`src/rtl/led_target_generator.sv`:
```
// rtl/led_target_generator.sv - LED reaction game target generator with response timing
// Lights one pseudo-random LED per round and reports hit/miss pulses over a fixed number of rounds.
module led_target_generator #(
    parameter int          NUM_LEDS    = 18,
    parameter int          SHOW_CYCLES = 50_000_000,
    parameter int          GAP_CYCLES  = 12_500_000,
    parameter int          NUM_ROUNDS  = 20,
    parameter logic [15:0] LFSR_SEED   = 16'hACE1
) (
    input  logic                clk,
    input  logic                reset_n,
    input  logic                start,
    input  logic [NUM_LEDS-1:0] switches,
    output logic [NUM_LEDS-1:0] leds,
    output logic                hit,
    output logic                miss,
    output logic [7:0]          round_cnt,
    output logic                busy,
    output logic                done
);

    localparam int MAX_CYCLES = (SHOW_CYCLES > GAP_CYCLES) ? SHOW_CYCLES : GAP_CYCLES;
    localparam int TW = $clog2(MAX_CYCLES + 1);
    localparam int IW = $clog2(NUM_LEDS);

    localparam logic [TW-1:0]       SHOW_LAST = TW'(SHOW_CYCLES - 1);
    localparam logic [TW-1:0]       GAP_LAST  = TW'(GAP_CYCLES - 1);
    localparam logic [7:0]          ROUNDS    = 8'(NUM_ROUNDS);
    localparam logic [NUM_LEDS-1:0] LED_ONE   = NUM_LEDS'(1);
    localparam logic [15:0]         LFSR_TAPS = 16'hB400;

    localparam logic [2:0] S_IDLE = 3'd0;
    localparam logic [2:0] S_PICK = 3'd1;
    localparam logic [2:0] S_SHOW = 3'd2;
    localparam logic [2:0] S_GAP  = 3'd3;
    localparam logic [2:0] S_DONE = 3'd4;

    logic [2:0]          state_q, state_d;
    logic [TW-1:0]       timer_q, timer_d;
    logic [15:0]         lfsr_q, lfsr_d;
    logic [IW-1:0]       target_q, target_d;
    logic [IW-1:0]       prev_idx_q, prev_idx_d;
    logic [NUM_LEDS-1:0] leds_q, leds_d;
    logic                hit_q, hit_d;
    logic                miss_q, miss_d;
    logic [7:0]          round_q, round_d;
    logic                busy_q, done_q;

    logic [NUM_LEDS-1:0] sync1_q, sync2_q, sw_prev_q, sw_rise_q;
    logic [IW-1:0]       candidate;

    // Right-shifting Galois form never maps a non-zero state to zero.
    assign lfsr_d    = {1'b0, lfsr_q[15:1]} ^ (lfsr_q[0] ? LFSR_TAPS : 16'h0000);
    assign candidate = IW'(lfsr_q % 16'(NUM_LEDS));

    always_comb begin
        state_d    = state_q;
        timer_d    = timer_q;
        target_d   = target_q;
        prev_idx_d = prev_idx_q;
        leds_d     = leds_q;
        hit_d      = 1'b0;
        miss_d     = 1'b0;
        round_d    = round_q;
        case (state_q)
            S_IDLE: begin
                leds_d = '0;
                if (start) begin
                    state_d = S_PICK;
                    round_d = 8'd0;
                end
            end
            S_PICK: begin
                if (candidate != prev_idx_q) begin
                    target_d   = candidate;
                    prev_idx_d = candidate;
                    timer_d    = '0;
                    leds_d     = LED_ONE << candidate;
                    state_d    = S_SHOW;
                end
            end
            S_SHOW: begin
                timer_d = timer_q + 1'b1;
                // A hit on the final SHOW clock takes priority over the timeout.
                if (sw_rise_q[target_q]) begin
                    hit_d   = 1'b1;
                    round_d = round_q + 8'd1;
                    timer_d = '0;
                    leds_d  = '0;
                    state_d = S_GAP;
                end else if (timer_q == SHOW_LAST) begin
                    miss_d  = 1'b1;
                    round_d = round_q + 8'd1;
                    timer_d = '0;
                    leds_d  = '0;
                    state_d = S_GAP;
                end
            end
            S_GAP: begin
                leds_d  = '0;
                timer_d = timer_q + 1'b1;
                if (timer_q == GAP_LAST) begin
                    timer_d = '0;
                    state_d = (round_q == ROUNDS) ? S_DONE : S_PICK;
                end
            end
            S_DONE: begin
                leds_d = '0;
                if (start) begin
                    round_d = 8'd0;
                    state_d = S_PICK;
                end
            end
            default: begin
                state_d = S_IDLE;
                leds_d  = '0;
                timer_d = '0;
            end
        endcase
    end

    always_ff @(posedge clk or negedge reset_n) begin
        if (!reset_n) begin
            sync1_q   <= '0;
            sync2_q   <= '0;
            sw_prev_q <= '0;
            sw_rise_q <= '0;
        end else begin
            sync1_q   <= switches;
            sync2_q   <= sync1_q;
            sw_prev_q <= sync2_q;
            sw_rise_q <= sync2_q & ~sw_prev_q;
        end
    end

    always_ff @(posedge clk or negedge reset_n) begin
        if (!reset_n) begin
            state_q    <= S_IDLE;
            timer_q    <= '0;
            lfsr_q     <= LFSR_SEED;
            target_q   <= '0;
            prev_idx_q <= IW'(NUM_LEDS - 1);
            leds_q     <= '0;
            hit_q      <= 1'b0;
            miss_q     <= 1'b0;
            round_q    <= 8'd0;
            busy_q     <= 1'b0;
            done_q     <= 1'b0;
        end else begin
            state_q    <= state_d;
            timer_q    <= timer_d;
            lfsr_q     <= lfsr_d;
            target_q   <= target_d;
            prev_idx_q <= prev_idx_d;
            leds_q     <= leds_d;
            hit_q      <= hit_d;
            miss_q     <= miss_d;
            round_q    <= round_d;
            busy_q     <= (state_d == S_PICK) || (state_d == S_SHOW) || (state_d == S_GAP);
            done_q     <= (state_d == S_DONE);
        end
    end

    assign leds      = leds_q;
    assign hit       = hit_q;
    assign miss      = miss_q;
    assign round_cnt = round_q;
    assign busy      = busy_q;
    assign done      = done_q;

endmodule

```
`config.mk`:
```
export PLATFORM = asap7
export DESIGN_NAME = led_target_generator
export DESIGN_NICKNAME = d
export VERILOG_FILES = /design/src/rtl/led_target_generator.sv
export SDC_FILE = /design/constraint.sdc
export NUM_CORES = 1
export LEC_CHECK = 0
export BUFFER_PORTS_ARGS = -buffer_cell BUFx2_ASAP7_75t_R
export CAP_MARGIN = 25
export CORE_ASPECT_RATIO = 1.75
export CORE_MARGIN = 1
export CORE_UTILIZATION = 60
export CORNER = WC
export CTS_CLUSTER_DIAMETER = 15
export DETAILED_ROUTE_END_ITERATION = 7
export PLACE_DENSITY = 0.76
export SETUP_SLACK_MARGIN = 20.0
export SLEW_MARGIN = 10
export SYNTH_ARGS = -nofsm -noshare
export SYNTH_HDL_FRONTEND = slang
export SYNTH_SLANG_ARGS = --single-unit
export TNS_END_PERCENT = 100
```
`constraint.sdc`:
```
# times in ps, capacitances in fF
create_clock -name clk -period 3570 [get_ports clk]
set_input_delay 357 -clock clk [delete_from_list [all_inputs] [get_ports clk]]
set_output_delay 357 -clock clk [all_outputs]
set_load 2 [all_outputs]
```
# Word level (Yosys, flattened, before mapping)
# Index checks and enable logic that the tools add are counted.
# word_totals
out_inout_bits	30
input_bits	21
word_cells	76
ff_bits	157
# op_classes
div	1
muxes	28
bitwise	4
n_shift	1
eq_ne	15
n_lt_le_gt_ge	1
n_reduce_logical	9
add_sub_neg	2
# ops
operator	count
$mux 26	4
$pmux 26 s4	1
$mux 18	3
$pmux 18 s2	1
$add 26x1->26 const B	1
$eq 26x24->1 const B	1
$eq 26x26->1 const B	1
$mux 8	3
$and 18x18->18	1
$mux 3	6
$not 18->18	1
$shl 1x5->18 const A	1
$mod 16x5->16 const B	1
$mux 16	1
$pmux 8 s2	1
$xor 15x16->16	1
$eq 3x2->1 const B	4
$pmux 3 s4	1
$add 8x1->8 const B	1
$eq 8x5->1 const B	1
$eq 3x1->1 const B	2
$eq 3x3->1 const B	2
$lt 5x6->1 const B	1
$mux 1	6
other kinds (12)	15

# Longest topological paths before layout
# Gate-level depths: netlist of the first run.
# logic_depth
depth_word	7
depth_mapped	29
ltp_nobuf	24

# Least setup slack after synthesis of the first run
# No wires, ideal clock.
# synth_timing
path_kind	register to register
from	register lfsr_q[15]
to	register leds_q[0] (netlist: leds[0])
path_stages_with_launch	29
t_arrival_ps	1388.4
path_buffers	4
required_ps	3535.4
setup_slack_ps	2147.0
period_less_slack_ps	1423.0
setup_ps	34.6
path_cell_list	DFFASRHQNx1 > INVx2 > BUFx3 > AND2x2 > AOI21x1 > AOI211x1 > OR3x1 > AND3x1 > OA211x2 > AOI211x1 > NOR2x1 > OA22x2 > BUFx6f > OA21x2 > OA22x2 > OA211x2 > OR4x1 > AO21x1 > AO21x1 > AO221x1 > BUFx6f > AND4x2 > OR3x2 > OA21x2 > OR3x1 > AND5x1 > BUFx6f > AOI21x1 > OA21x2
# synth_between
elab_chain_cells	4
elab_cells_between_ends	7
cone_classes	div: 1; eq/ne: 2; shift: 1; mux: 2; reduce/logical: 1
# synth_lines
item	line_no	text
start: declaration	40	logic [15:0] lfsr_q, lfsr_d;
start signal: assignment	152	lfsr_q <= lfsr_d;
$mod 16x5->16 (*)	54	assign candidate = IW'(lfsr_q % 16'(NUM_LEDS));
$ne 5x5->1 or $shl 1x5->18 (tied branches)	74, 78	
$ne 2x2->1 (no line) or $mux 18 (tied branches)	-	
$reduce_and 2->1 (no line) or $pmux 18 s2 (tied branches)	-	
end signal: assignment	155	leds_q <= leds_d;
end: declaration	43	logic [NUM_LEDS-1:0] leds_q, leds_d;
# Mark *: on every way between the ends. The rest lies on a longest branch, timed or not. The select of a mux whose other input is x is not followed.
# A chain may end at the register's enable or synchronous reset.

# Worst setup path after layout of the first run
# layout_timing
from	register lfsr_q[12]
to	register timer_q[10]
# layout_between
elab_chain_cells	4
# layout_lines
item	line_no	text
$mod 16x5->16	54	
$ne 5x5->1	74	if (candidate != prev_idx_q) begin
$ne 2x2->1 (no line)	-	
$reduce_and 2->1 (no line)	-	
end signal: assignment	151	timer_q <= timer_d;
end: declaration	39	logic [TW-1:0] timer_q, timer_d;
# Every way passes these cells.

==> results of run 1 <==
## cell families after synthesis
family	Yosys count	synth area share [%]
AOI/OAI and AO/OA	267	24.9
xor gates and xnor gates	11	1.37
and+or+nand+nor	287	20.6
DFF	153	45.2
other	1	0.0341
buffers and inverters	177	7.94
## power groups by stage
stage / clock network (mW) / registers (mW) / logic, mW
6_report: 0.0360 / 0.0375 / 0.0412
5_1_grt: 0.0380 / 0.0378 / 0.0432
4_1_cts: 0.0365 / 0.0375 / 0.0402
3_5_place_dp: 0 / 0.0381 / 0.0400
3_3_place_gp: 0 / 0.0381 / 0.0398
2_1_floorplan: 0 / 0.0359 / 0.0370
## flip-flops by register name, summed over array words and instances, names as in the netlist
register    cells
hit             1
sync2_q        18
state_q         2
prev_idx_q      2
timer_q        26
lfsr_q         16
done            1
busy            1
leds           18
target_q        5
sw_rise_q      18
round_cnt       8
sync1_q        18
miss            1
sw_prev_q      18
## cell type report
cell class                 count  area share, %
multi-input combinational    565           41.4
sequential                   153           39.9
tie                          153           4.61
inverter                     123           3.76
timing repair buffer          57           3.47
tap                          142           2.85
clock buffer                  19           2.51
clock inverter                13           1.45
## metal layers
| layer | track usage (%) | share of wire, % | up-vias |
|---|---|---|---|
| M6 | 0 | 0 | 0 |
| M7 | 0 | 0 | - |
| M1 | - | - | 3336 |
| M2 | 17.6 | 28 | 4938 |
| M3 | 25.6 | 63 | 423 |
| M5 | 2.41 | 2.1 | 0 |
| M4 | 2.86 | 6.5 | 53 |
## layout by cell type, fill, tap and decap left out, drive strengths merged, types with 3 or more instances in the layout
| master | count |
|---|---|
| NOR3 | 3 |
| OR4 | 12 |
| OA21 | 54 |
| OR3 | 43 |
| AND2 | 63 |
| AND4 | 24 |
| AO32 | 17 |
| AOI221 | 5 |
| XOR2 | 3 |
| AO221 | 26 |
| BUF | 76 |
| XNOR2 | 8 |
| AO21 | 59 |
| OR2 | 17 |
| AOI211 | 9 |
| OAI22 | 4 |
| TIEHI | 153 |
| OAI21 | 30 |
| NAND3 | 5 |
| CKINVDC | 3 |
| AO211 | 7 |
| NAND2 | 48 |
| AOI21 | 17 |
| OR5 | 5 |
| OA211 | 24 |
| INV | 133 |
| AND3 | 48 |
| DFFASRHQN | 153 |
| AO22 | 6 |
| NOR2 | 17 |
## path summary, 6_finish.rpt
kind / end / slack, ps / depth (start not counted)
setup / recovery: timer_q[10]$_DFFE_PN0P_ / 1886 / 24
hold / removal: sync2_q[13]$_DFF_PN0_ / 59 / 1
setup reg to reg: timer_q[10]$_DFFE_PN0P_ / 1886 / 24
hold reg to reg: sync2_q[13]$_DFF_PN0_ / 59 / 1
max in group asynchronous: prev_idx_q[4]$_DFFE_PN1P_ / 3026 / 4
min in group asynchronous: lfsr_q[12]$_DFF_PN0_ / 210 / 1
==> impl_results.md, run 1 <==
* Std-Cell Rows at 71
* Number of max-cap violations at 0
* Synth unique cells at 47
* Crit. End Element: flip-flop
* Chip width at 13.1 um
* CP Cell Sequence: INVx1 -> OA211x2 -> OA21x2 -> AO221x1 -> OR3x1 -> AND3x1 -> OA211x2 -> AOI211x1 -> NOR2x1 -> OA22x2 -> OA21x2 -> OA22x2 -> OA211x2 -> NOR3x1 -> AO21x1 -> AND4x1 -> AO221x1 -> AND4x2 -> OR3x2 -> OA21x2 -> OR3x1 -> AND5x1 -> AO21x2 -> AO221x1
* Max Root-Sink Buffers at 2
* First-pass GRT wire length at 3.70 mm
* Diodes inserted at 0
* Input/output buffers at 50
* Initial DRT Pass Iterations at 4
* Outcome: complete, no violations
* Chip Height at 21.4 um
* Clock transition at path regs at 25 ps
* Multi-input gate area at 60.2 sq um
* Routed WL at 2.24 mm
* DP HPWL at 1.72 mm
* Yosys warnings at 1
* Final worst slack at 1886 ps
* Overall power at 0.115 mW
* Crit path launch: lfsr_q[12]$_DFF_PN0_
* Post-CTS setup buffer count at 0
* Min-delay worst type: reg2reg
* Post-Layout Inst Area at 145 sq um
* Vias in the first global route at 8153
* Fillers at 1190
* Power per Cell Area at 790 nW/um^2
* Drt drc at 0
* Crit path DAT at 1779 ps
* Post-CTS Hold Buffers at 0
* Switching share of power at 37.9%
* Routed length on M3 at 1.42 mm
* Most numerous cell in the Yosys netlist: DFFASRHQNx1
* CP peak stage delay at 149 ps
* Top cell type's share of synthesized area at 45.2%
* Final setup vio count at 0
* TritonCTS Buffers at 17
* Syn Inst Count at 896
* CTS H-tree depth at 4
* Final period utilization at 47.2%
* Worst-Margin Slew at 247 ps
* Switching power at 0.0435 mW
* FF-to-FF Start: lfsr_q[12]$_DFF_PN0_
* Crit start category: flip-flop
* Clk Latency, worst-skew pair at 128 ps
* Vias at 8750
* Clock sinks at 153
* FF+latch area at 58.0 sq um
* RSZ-0062 raised after global routing: no
* Hold Vio Cnt, Final at 0
* Gpl congestion at 0.567
* Skew final at 8.93 ps
* Required time at the worst-slack endpoint at 3665 ps
* Pre-CTS WS at 1903 ps
* Top post-synthesis cells by count: 153 x DFFASRHQNx1, 119 x INVx1, 63 x AND2x2, 54 x AO21x1, 54 x OA21x2
* Cell family with most CP delay: compound AO/OA/AOI/OAI gates
* Clock power share at 31.4%
* Global Route Usage Sum at 10.2%
* Fin Hold WS at 58.6 ps
* Die footprint at 279 sq um
* Post-synth top area cell: DFFASRHQNx1
* Seq/Total Area, Yosys at 45.2%
* Ranking of synthesized cells by area: DFFASRHQNx1 45%, AND2x2 4.3%, OA21x2 4.3%
* Post-Syn Area at 128 sq um
* Combinational share of power at 35.9%
* CTS tree: done
* Routed M4 length at 146 um
* DRT iter0 DRCs at 234
* HP Start: sync1_q[13]$_DFF_PN0_
* Drt via density at 7.14
* Crit path buffers/inverters at 1
* Fraction of layout instances using a drive strength above 1 at 26.5%
* Layout area overhead at 13.1%
* Critical Path Slowest Stage Cell: DFFASRHQNx1
* Post-synth ARST share at 100%
* Fin nets at 1091
* Slew HR at 22.7%
* DR WL/cell at 1.83 um
* Setup TNS at 0 ps
* M2 WL at 630 um
* Pleak at 1560 nW
* Crit Path Max Fanout at 14
* Seq pwr share at 32.7%
* Largest net degree at the start of global routing at 87
* Max Fclk at 594 MHz
* Final Critical Period at 1684 ps
* Post-synthesis sequential element count at 153
* Top_reg_cell synth: DFFASRHQNx1
* Initial Utilization at 60.8%
* Detail Route Antenna Nets at 0
* Max-slew violation count at 0
* Post-Place Cells at 1189
* Int Power at 0.0697 mW
* Placement Cell Area at 138 sq um
* Ports at 51
* Resized cells post-CTS at 0
* GRT Residual Overflow at 0
* Avg Inst Size Synth at 0.143 sq um
* Post-layout util at 68.8%
* Max VDD drop at 1.11 mV
* Finished Layout Cells at 1225
* CTS root buf: BUFx4
* Crit path kind: reg2reg
* Core ar. at 211 sq um
Note: power is estimated with default switching activity, not from simulation.
==> run 2, diff against run 1 <==
ABC_AREA = 1   (was unset)
clock period = 1648 ps   (was 3570 ps; I/O delays follow)
==> run 2 against run 1 <==
  * Combinational power is 81% lower
  * Wire length stayed put
  * Register-to-register slack got worse by 2000 ps
  * Critical endpoint is now leds[2]$_DFFE_PN0P_
  * Non-clock buffer count is 176 higher
  * Critical path type unchanged
  * First-iteration DRC count is 23% lower
  * Utilization is 8.9 points higher
  * The flow now finishes with violations (setup timing)
  * Via count rose by 0.74%
  * Total power up 26%
==> impl_results.md, run 2 <==
* Switching share of power at 29.3% (was 37.9%)
* Most frequent cells in the layout: 160 x BUFx2, 157 x INVx1, 153 x DFFASRHQNx1, 153 x TIEHIx1, 99 x NAND2x1 (was 153 x DFFASRHQNx1, 153 x TIEHIx1, 119 x INVx1)
* Clock sinks at 153 (unchanged)
* Synth unique cells at 38 (was 47)
* Outcome: finished, violations left (was complete, no violations)
* Drt drc at 0 (unchanged)
* Largest Register: timer_q (unchanged)
* TritonCTS Buffers at 17 (unchanged)
* Ranking of synthesized cells by area: DFFASRHQNx1 43%, OAI21x1 8.1%, NAND2x1 6.9% (was DFFASRHQNx1 45%, AND2x2 4.3%, OA21x2 4.3%)
* Syn Inst Count at 963 (was 896)
* CTS root buf: BUFx4 (unchanged)
* Drt via density at 5.86 (was 7.14)
* DP HPWL at 1.78 mm (was 1.72 mm)
* Crit. End Element: flip-flop (unchanged)
* Seq/Total Area, Yosys at 43.4% (was 45.2%)
* Diodes inserted at 0 (unchanged)
* Max-slew violation count at 0 (unchanged)
* Min-delay worst type: in2reg (was reg2reg)
* Required time at the worst-slack endpoint at 1742 ps (was 3665 ps)
* Global Route Usage Sum at 10.0% (was 10.2%)
* Vias in the first global route at 8775 (was 8153)
* Detail Route Antenna Nets at 0 (unchanged)
* Clock transition at path regs at 26 ps (was 25 ps)
* First-pass GRT wire length at 3.84 mm (was 3.70 mm)
* Clk Latency, worst-skew pair at 128 ps (about the same)
* Final Critical Period at 1792 ps (was 1684 ps)
* Seq pwr share at 40.7% (was 32.7%)
* Most numerous cell in the Yosys netlist: INVx1 (was DFFASRHQNx1)
* Std-Cell Rows at 72 (was 71)
* Skew final at 9.30 ps (was 8.93 ps)
* Top cell type's share of synthesized area at 43.4% (was 45.2%)
* Max Root-Sink Buffers at 2 (unchanged)
* RSZ-0062 raised after global routing: yes (was no)
* Fraction of layout instances using a drive strength above 1 at 31.6% (was 26.5%)
* DR WL/cell at 1.49 um (was 1.83 um)
* Die footprint at 289 sq um (was 279 sq um)
* Fin nets at 1368 (was 1091)
* Clock power share at 53.9% (was 31.4%)
* Critical Path Slowest Stage Cell: DFFASRHQNx1 (unchanged)
* Top post-synthesis cells by count: 162 x INVx1, 153 x DFFASRHQNx1, 105 x NAND2x1, 96 x NOR2x1, 93 x OAI21x1 (was 153 x DFFASRHQNx1, 119 x INVx1, 63 x AND2x2, 54 x AO21x1, 54 x OA21x2)
* Post-Place Cells at 1423 (was 1189)
* Avg Inst Size Synth at 0.139 sq um (was 0.143 sq um)
* Number of max-cap violations at 0 (unchanged)
* Gpl congestion at 0.570 (was 0.567)
* Routed WL at 2.24 mm (unchanged)
* Hold Vio Cnt, Final at 0 (unchanged)
* Int Power at 0.100 mW (was 0.0697 mW)
* Max Fclk at 558 MHz (was 594 MHz)
* Top_reg_cell synth: DFFASRHQNx1 (unchanged)
* Switching power at 0.0424 mW (was 0.0435 mW)
* Chip width at 13.3 um (was 13.1 um)
* Final setup vio count at 54 (was 0)
* Crit start category: flip-flop (unchanged)
* Post-synth ARST share at 100% (unchanged)
* GRT Residual Overflow at 0 (unchanged)
* Core ar. at 218 sq um (was 211 sq um)
* Input/output buffers at 50 (unchanged)
* Failing checks: setup timing
* Final worst slack at -144 ps (was 1886 ps)
* Crit Path Max Fanout at 10 (was 14)
* Largest net degree at the start of global routing at 92 (was 87)
* CTS tree: done (unchanged)
* Final period utilization at 109% (was 47.2%)
* Initial DRT Pass Iterations at 4 (unchanged)
* Crit path DAT at 1886 ps (was 1779 ps)
* Yosys warnings at 1 (unchanged)
* Chip Height at 21.7 um (was 21.4 um)
* Combinational share of power at 5.4% (was 35.9%)
* Max VDD drop at 0.914 mV (was 1.11 mV)
* DRT iter0 DRCs at 181 (was 234)
* Slew HR at 22.7% (about the same)
* Layout area overhead at 26.9% (was 13.1%)
* Post-synth top area cell: DFFASRHQNx1 (unchanged)
* Commonest non-fill, non-tap cell in the layout: BUFx2
* Pleak at 2220 nW (was 1560 nW)
* Vias at 8815 (was 8750)
* CP peak stage delay at 94 ps (was 149 ps)
* Fin Hold WS at 35.5 ps (was 58.6 ps)
* Fillers at 1107 (was 1190)
* Crit path kind: reg2reg (unchanged)
* Max FFs per register at 26 (unchanged)
* Post-Syn Area at 134 sq um (was 128 sq um)
* Worst-Margin Slew at 247 ps (about the same)
* Finished Layout Cells at 1504 (was 1225)
* Ports at 51 (unchanged)
* CTS H-tree depth at 4 (unchanged)
* Most used cell, CP: OAI21x1
* Post-synthesis sequential element count at 153 (unchanged)
* Initial Utilization at 61.2% (was 60.8%)
* Power per Cell Area at 853 nW/um^2 (was 790 nW/um^2)
-- run 2: cell count changes after synthesis, sizes merged, moves of 26 or more --
cell / before / now
BUF: 54 / 20
AOI21: 17 / 58
AO21: 59 / 25
NAND2: 48 / 140
NOR2: 17 / 105
OA21: 54 / 13
AO221: 26 / 0
INV: 123 / 181
OAI21: 30 / 93
-- run 2: path summary, 6_finish.rpt --
check | start | to | slack (ps) | cells past startpoint
worst min-delay path | switches[8] | sync1_q[8]$_DFF_PN0_ | 35 | 1
min in group asynchronous | reset_n | timer_q[0]$_DFFE_PN0P_ | 64 | 1
max in group asynchronous | reset_n | lfsr_q[15]$_DFF_PN1_ | 1325 | 2
worst min register to register | sync1_q[17]$_DFF_PN0_ | sync2_q[17]$_DFF_PN0_ | 61 | 1
worst max register to register | lfsr_q[15]$_DFF_PN1_ | leds[2]$_DFFE_PN0P_ | -144 | 55
worst max-delay path | lfsr_q[15]$_DFF_PN1_ | leds[2]$_DFFE_PN0P_ | -144 | 55
-- run 2: cell families (layout without fill, tap and decap cells) --
logic type	after synthesis	after routing	synth area share [%]
AND/OR/NAND/NOR	389	389	29.7
flip-flops	153	153	43.4
AO/OA/AOI/OAI	199	199	16.9
buffers and inverters	201	446	7.54
XOR/XNOR	20	20	2.43
other	1	153	0.0327
-- run 2: final cells by class --
class	instances	area (sq um)	share of cell area, %
Multi-Input combinational cell	608	66.3	39.1
Inverter	181	8.35	4.93
Tap cell	144	4.20	2.48
Timing Repair Buffer	233	19.6	11.6
Clock buffer	19	3.65	2.15
Sequential cell	153	58.0	34.2
Tie cell	153	6.69	3.95
Clock inverter	13	2.76	1.62
-- run 2: timing repair --
item,in CTS,in global routing
setup buffers,43,5
cloned,0,1
hold buffers,0,0
gates resized for setup,27,19
pin swaps,92,25
endpoints found under the setup margin,54,54
-- run 2: routing by layer --
metal / share of wire, % / track usage [%] / vias to the layer above / routed length (um)
M7: 0 / 0 / - / 0
M6: 0 / 0 / 0 / 0
M5: 2.6 / 2.95 / 0 / 59
M4: 4.5 / 2.22 / 56 / 100
M3: 64 / 25.2 / 290 / 1430
M2: 29 / 17.7 / 4843 / 657
M1: - / - / 3626 / -
-- run 2: critical path: cells and delay by family (launching register included) --
family	cells	cell delay, ps
buffers and inverters	19	600
AOI/OAI and AO/OA	20	596
and+or+nand+nor	14	339
xor gates and xnor gates	2	116
DFF	1	94
-- run 2: power groups by stage --
stage | Combinational [mW] | Clock (mW) | Sequential, mW
2_1_floorplan | 0.00460 | 0 | 0.0601
3_3_place_gp | 0.00739 | 0 | 0.0602
3_5_place_dp | 0.00750 | 0 | 0.0602
4_1_cts | 0.00766 | 0.0791 | 0.0589
5_1_grt | 0.00830 | 0.0821 | 0.0589
6_report | 0.00778 | 0.0780 | 0.0589
-- run 2: stage by stage --
stage	utilization, %	total power [mW]	cell area (sq um)	worst slack (ps)	setup TNS (ps)
final	77.7	0.145	170	-144	-7303
after global routing	77.7	0.149	170	-226	-11603
after CTS	77.2	0.146	169	-137	-7071
after detailed placement	72.0	0.0677	157	-176	-8505
after global placement	72.0	0.0676	157	-154	-7428
after floorplan	-	0.0647	140	-183	-7358
==> run 3, diff against run 2 <==
--- a/config.mk
+++ b/config.mk
@@ -11,9 +11,9 @@
 export CORE_ASPECT_RATIO = 1.75
 export CORE_MARGIN = 1
-export CORE_UTILIZATION = 60
+export CORE_UTILIZATION = 56
 export CORNER = WC
 export CTS_CLUSTER_DIAMETER = 15
 export DETAILED_ROUTE_END_ITERATION = 7
-export PLACE_DENSITY = 0.76
+export PLACE_DENSITY = 0.75
 export SETUP_SLACK_MARGIN = 20.0
 export SLEW_MARGIN = 10
==> constraint.sdc (replaced) <==
# times in ps, capacitances in fF
create_clock -name clk -period 1600 [get_ports clk]
set_input_delay 320 -clock clk [delete_from_list [all_inputs] [get_ports clk]]
set_output_delay 320 -clock clk [all_outputs]
set_load 2 [all_outputs]
==> run 3 against run 2 <==
  * The run still ends with setup timing unresolved
  * Register-to-register slack worse by 48 ps
  * Final cell count grew 0.80%
  * Maximum frequency about the same
  * Global-route usage decreased by 0.62 points
  * Critical path type unchanged
  * Largest power group unchanged
==> impl_results.md, run 3 (synthesis gave the netlist of run 2 again) <==
* Largest Register: timer_q (unchanged)
* Layout area overhead at 28.5% (was 26.9%)
* Ports at 51 (unchanged)
* Failing checks: setup timing (unchanged)
* Worst hold stages at 1 (unchanged)
* Most frequent cells in the layout: 156 x INVx1, 153 x DFFASRHQNx1, 153 x TIEHIx1 (was 160 x BUFx2, 157 x INVx1, 153 x DFFASRHQNx1, 153 x TIEHIx1, 99 x NAND2x1)
* Min-delay worst type: reg2reg (was in2reg)
* FF-to-FF setup slack at -192 ps (was -144 ps)
* Multi-input gate area at 67.4 sq um (was 66.3 sq um)
* Gpl congestion at 0.554 (was 0.570)
* Switching share of power at 29.8% (was 29.3%)
* Drt via density at 5.84 (was 5.86)
* Routed WL at 2.22 mm (was 2.24 mm)
* Combinational share of power at 5.4% (about the same)
* Int Power at 0.101 mW (was 0.100 mW)
* CTS H-tree depth at 4 (unchanged)
* Fin Hold WS at 59.1 ps (was 35.5 ps)
* R2r endpoint: leds[13]$_DFFE_PN0P_ (was leds[2]$_DFFE_PN0P_)
* Max Fclk at 558 MHz (about the same)
* Seq pwr share at 41.2% (was 40.7%)
* Highest Signal Layer: M5 (unchanged)
* Drt drc at 0 (unchanged)
* Max Root-Sink Buffers at 2 (unchanged)
* Chip width at 13.7 um (was 13.3 um)
* Critical Path Slowest Stage Cell: DFFASRHQNx1 (unchanged)
* HP Start: sync1_q[12]$_DFF_PN0_ (was switches[8])
* Outcome: finished, violations left (unchanged)
* Power per Cell Area at 856 nW/um^2 (was 853 nW/um^2)
* Fin nets at 1375 (was 1368)
* DRT iter0 DRCs at 172 (was 181)
* M2 WL at 649 um (was 657 um)
* DP HPWL at 1.74 mm (was 1.78 mm)
* Crit path launch: lfsr_q[13]$_DFF_PN1_ (was lfsr_q[15]$_DFF_PN1_)
* Worst Hold Path EP: sync2_q[12]$_DFF_PN0_ (was sync1_q[8]$_DFF_PN0_)
* Clock transition at path regs at 25 ps (was 26 ps)
* Initial DRT Pass Iterations at 4 (unchanged)
* FF+latch area at 58.0 sq um (unchanged)
* CP peak stage delay at 86 ps (was 94 ps)
* Pleak at 2290 nW (was 2220 nW)
* Overall power at 0.147 mW (was 0.145 mW)
* Core ar. at 235 sq um (was 218 sq um)
* FF-to-FF Start: lfsr_q[13]$_DFF_PN1_ (was lfsr_q[15]$_DFF_PN1_)
* Clock power share at 53.4% (was 53.9%)
* TritonCTS Buffers at 17 (unchanged)
* Max-slew violation count at 0 (unchanged)
* Skew final at 8.88 ps (was 9.30 ps)
* Clk Latency, worst-skew pair at 125 ps (was 128 ps)
* Setup TNS at -9577 ps (was -7303 ps)
* Input/output buffers at 50 (unchanged)
* Required time at the worst-slack endpoint at 1692 ps (was 1742 ps)
* Slew HR at 21.8% (was 22.7%)
* Largest net degree at the start of global routing at 81 (was 92)
* DR WL/cell at 1.47 um (was 1.49 um)
* Detail Route Antenna Nets at 0 (unchanged)
* Final period utilization at 112% (was 109%)
* Fraction of layout instances using a drive strength above 1 at 33.3% (was 31.6%)
* Crit. End Element: flip-flop (unchanged)
* RSZ-0062 raised after global routing: yes (unchanged)
* Clock sinks at 153 (unchanged)
* Post-CTS Hold Buffers at 0 (unchanged)
* Chip Height at 22.4 um (was 21.7 um)
* Switching power at 0.0438 mW (was 0.0424 mW)
* Number of max-cap violations at 0 (unchanged)
* Vias in the first global route at 8753 (was 8775)
* Crit path kind: reg2reg (unchanged)
* Global Route Usage Sum at 9.41% (was 10.0%)
* GRT Residual Overflow at 0 (unchanged)
* Crit Path Max Fanout at 6 (was 10)
* Max FFs per register at 26 (unchanged)
* Crit path DAT at 1884 ps (was 1886 ps)
* Fillers at 1183 (was 1107)
* Final setup vio count at 54 (unchanged)
* Worst R2R Path Depth at 51 (was 55)
* Routed length on M3 at 1.40 mm (was 1.43 mm)
* CTS root buf: BUFx4 (unchanged)
* Diodes inserted at 0 (unchanged)
* Vias at 8859 (was 8815)
* Worst-Margin Slew at 250 ps (was 247 ps)
* CTS tree: done (unchanged)
* Initial Utilization at 56.8% (was 61.2%)
* Die footprint at 307 sq um (was 289 sq um)
* Std-Cell Rows at 75 (was 72)
* Hold Vio Cnt, Final at 0 (unchanged)
* Commonest non-fill, non-tap cell in the layout: INVx1 (was BUFx2)
* Final worst slack at -192 ps (was -144 ps)
* First-pass GRT wire length at 3.78 mm (was 3.84 mm)
* Max VDD drop at 0.550 mV (was 0.914 mV)
* Routed M4 length at 103 um (was 100 um)
* Final Critical Period at 1792 ps (about the same)
* Crit start category: flip-flop (unchanged)
## run 3: changes by cell type in the layout (fill, tap and decap cells not counted), moves of 2 or more
cell / previous run / this run
NAND2x1: 99 / 82
INVx3: 0 / 3
BUFx6f: 27 / 30
CKINVDCx6p67: 1 / 4
BUFx3: 47 / 66
INVx8: 2 / 0
BUFx2: 160 / 144
NAND2x2: 41 / 58
INVx6: 2 / 4
CKINVDCx5p33: 5 / 1
## run 3: timing repair
item	CTS	global route
pin swaps	68	68
endpoints found under the setup margin	54	54
gates cloned	4	1
setup buffers	34	15
gates resized for setup	65	22
## run 3: power by group through the flow
stage | Sequential, mW | Combinational (mW) | Clock, mW
2_1_floorplan | 0.0619 | 0.00470 | 0
3_3_place_gp | 0.0619 | 0.00755 | 0
3_5_place_dp | 0.0620 | 0.00766 | 0
4_1_cts | 0.0606 | 0.00783 | 0.0798
5_1_grt | 0.0607 | 0.00852 | 0.0827
6_report | 0.0606 | 0.00795 | 0.0785
## run 3: worst max path at each step
stage                              end  slack, ps  cells past startpoint
2_1_floorplan     leds[10]$_DFFE_PN0P_       -231                     49
3_3_place_gp       leds[7]$_DFFE_PN0P_       -204                     52
3_5_place_dp       leds[9]$_DFFE_PN0P_       -227                     52
4_1_cts        target_q[2]$_DFFE_PN0P_       -176                     52
5_1_grt           leds[13]$_DFFE_PN0P_       -275                     53
6_report          leds[13]$_DFFE_PN0P_       -192                     51
## run 3: area by class of cell
cell class,instances,area share [%]
inverter,181,4.89
tie,153,3.90
clock inverter,14,1.66
tap,150,2.55
clock buffer,17,1.96
timing repair buffer,240,12.0
multi-input combinational,608,39.3
sequential,153,33.8
## run 3: critical path, delay by kind of cell (launching register included)
kind                      cells  cell delay (ps)
and+or+nand+nor              17              457
DFF                           1               86
AOI/OAI and AO/OA            17              571
buffers and inverters        14              488
xor gates and xnor gates      3              143
## run 3: stage by stage
stage	worst slack, ps	utilization, %	area [sq um]	instances
6_report	-192	73.1	172	1516
5_1_grt	-275	73.1	172	1516
4_1_cts	-176	72.1	170	1500
3_5_place_dp	-227	67.1	158	1431
3_3_place_gp	-204	67.1	158	1431
2_1_floorplan	-231	-	140	1115
## run 3: per-layer routing
metal,GRT usage [%],vias up
M7,0,-
M6,0,0
M5,2.83,0
M4,1.98,57
M3,23.4,261
M2,16.7,4902
M1,-,3639
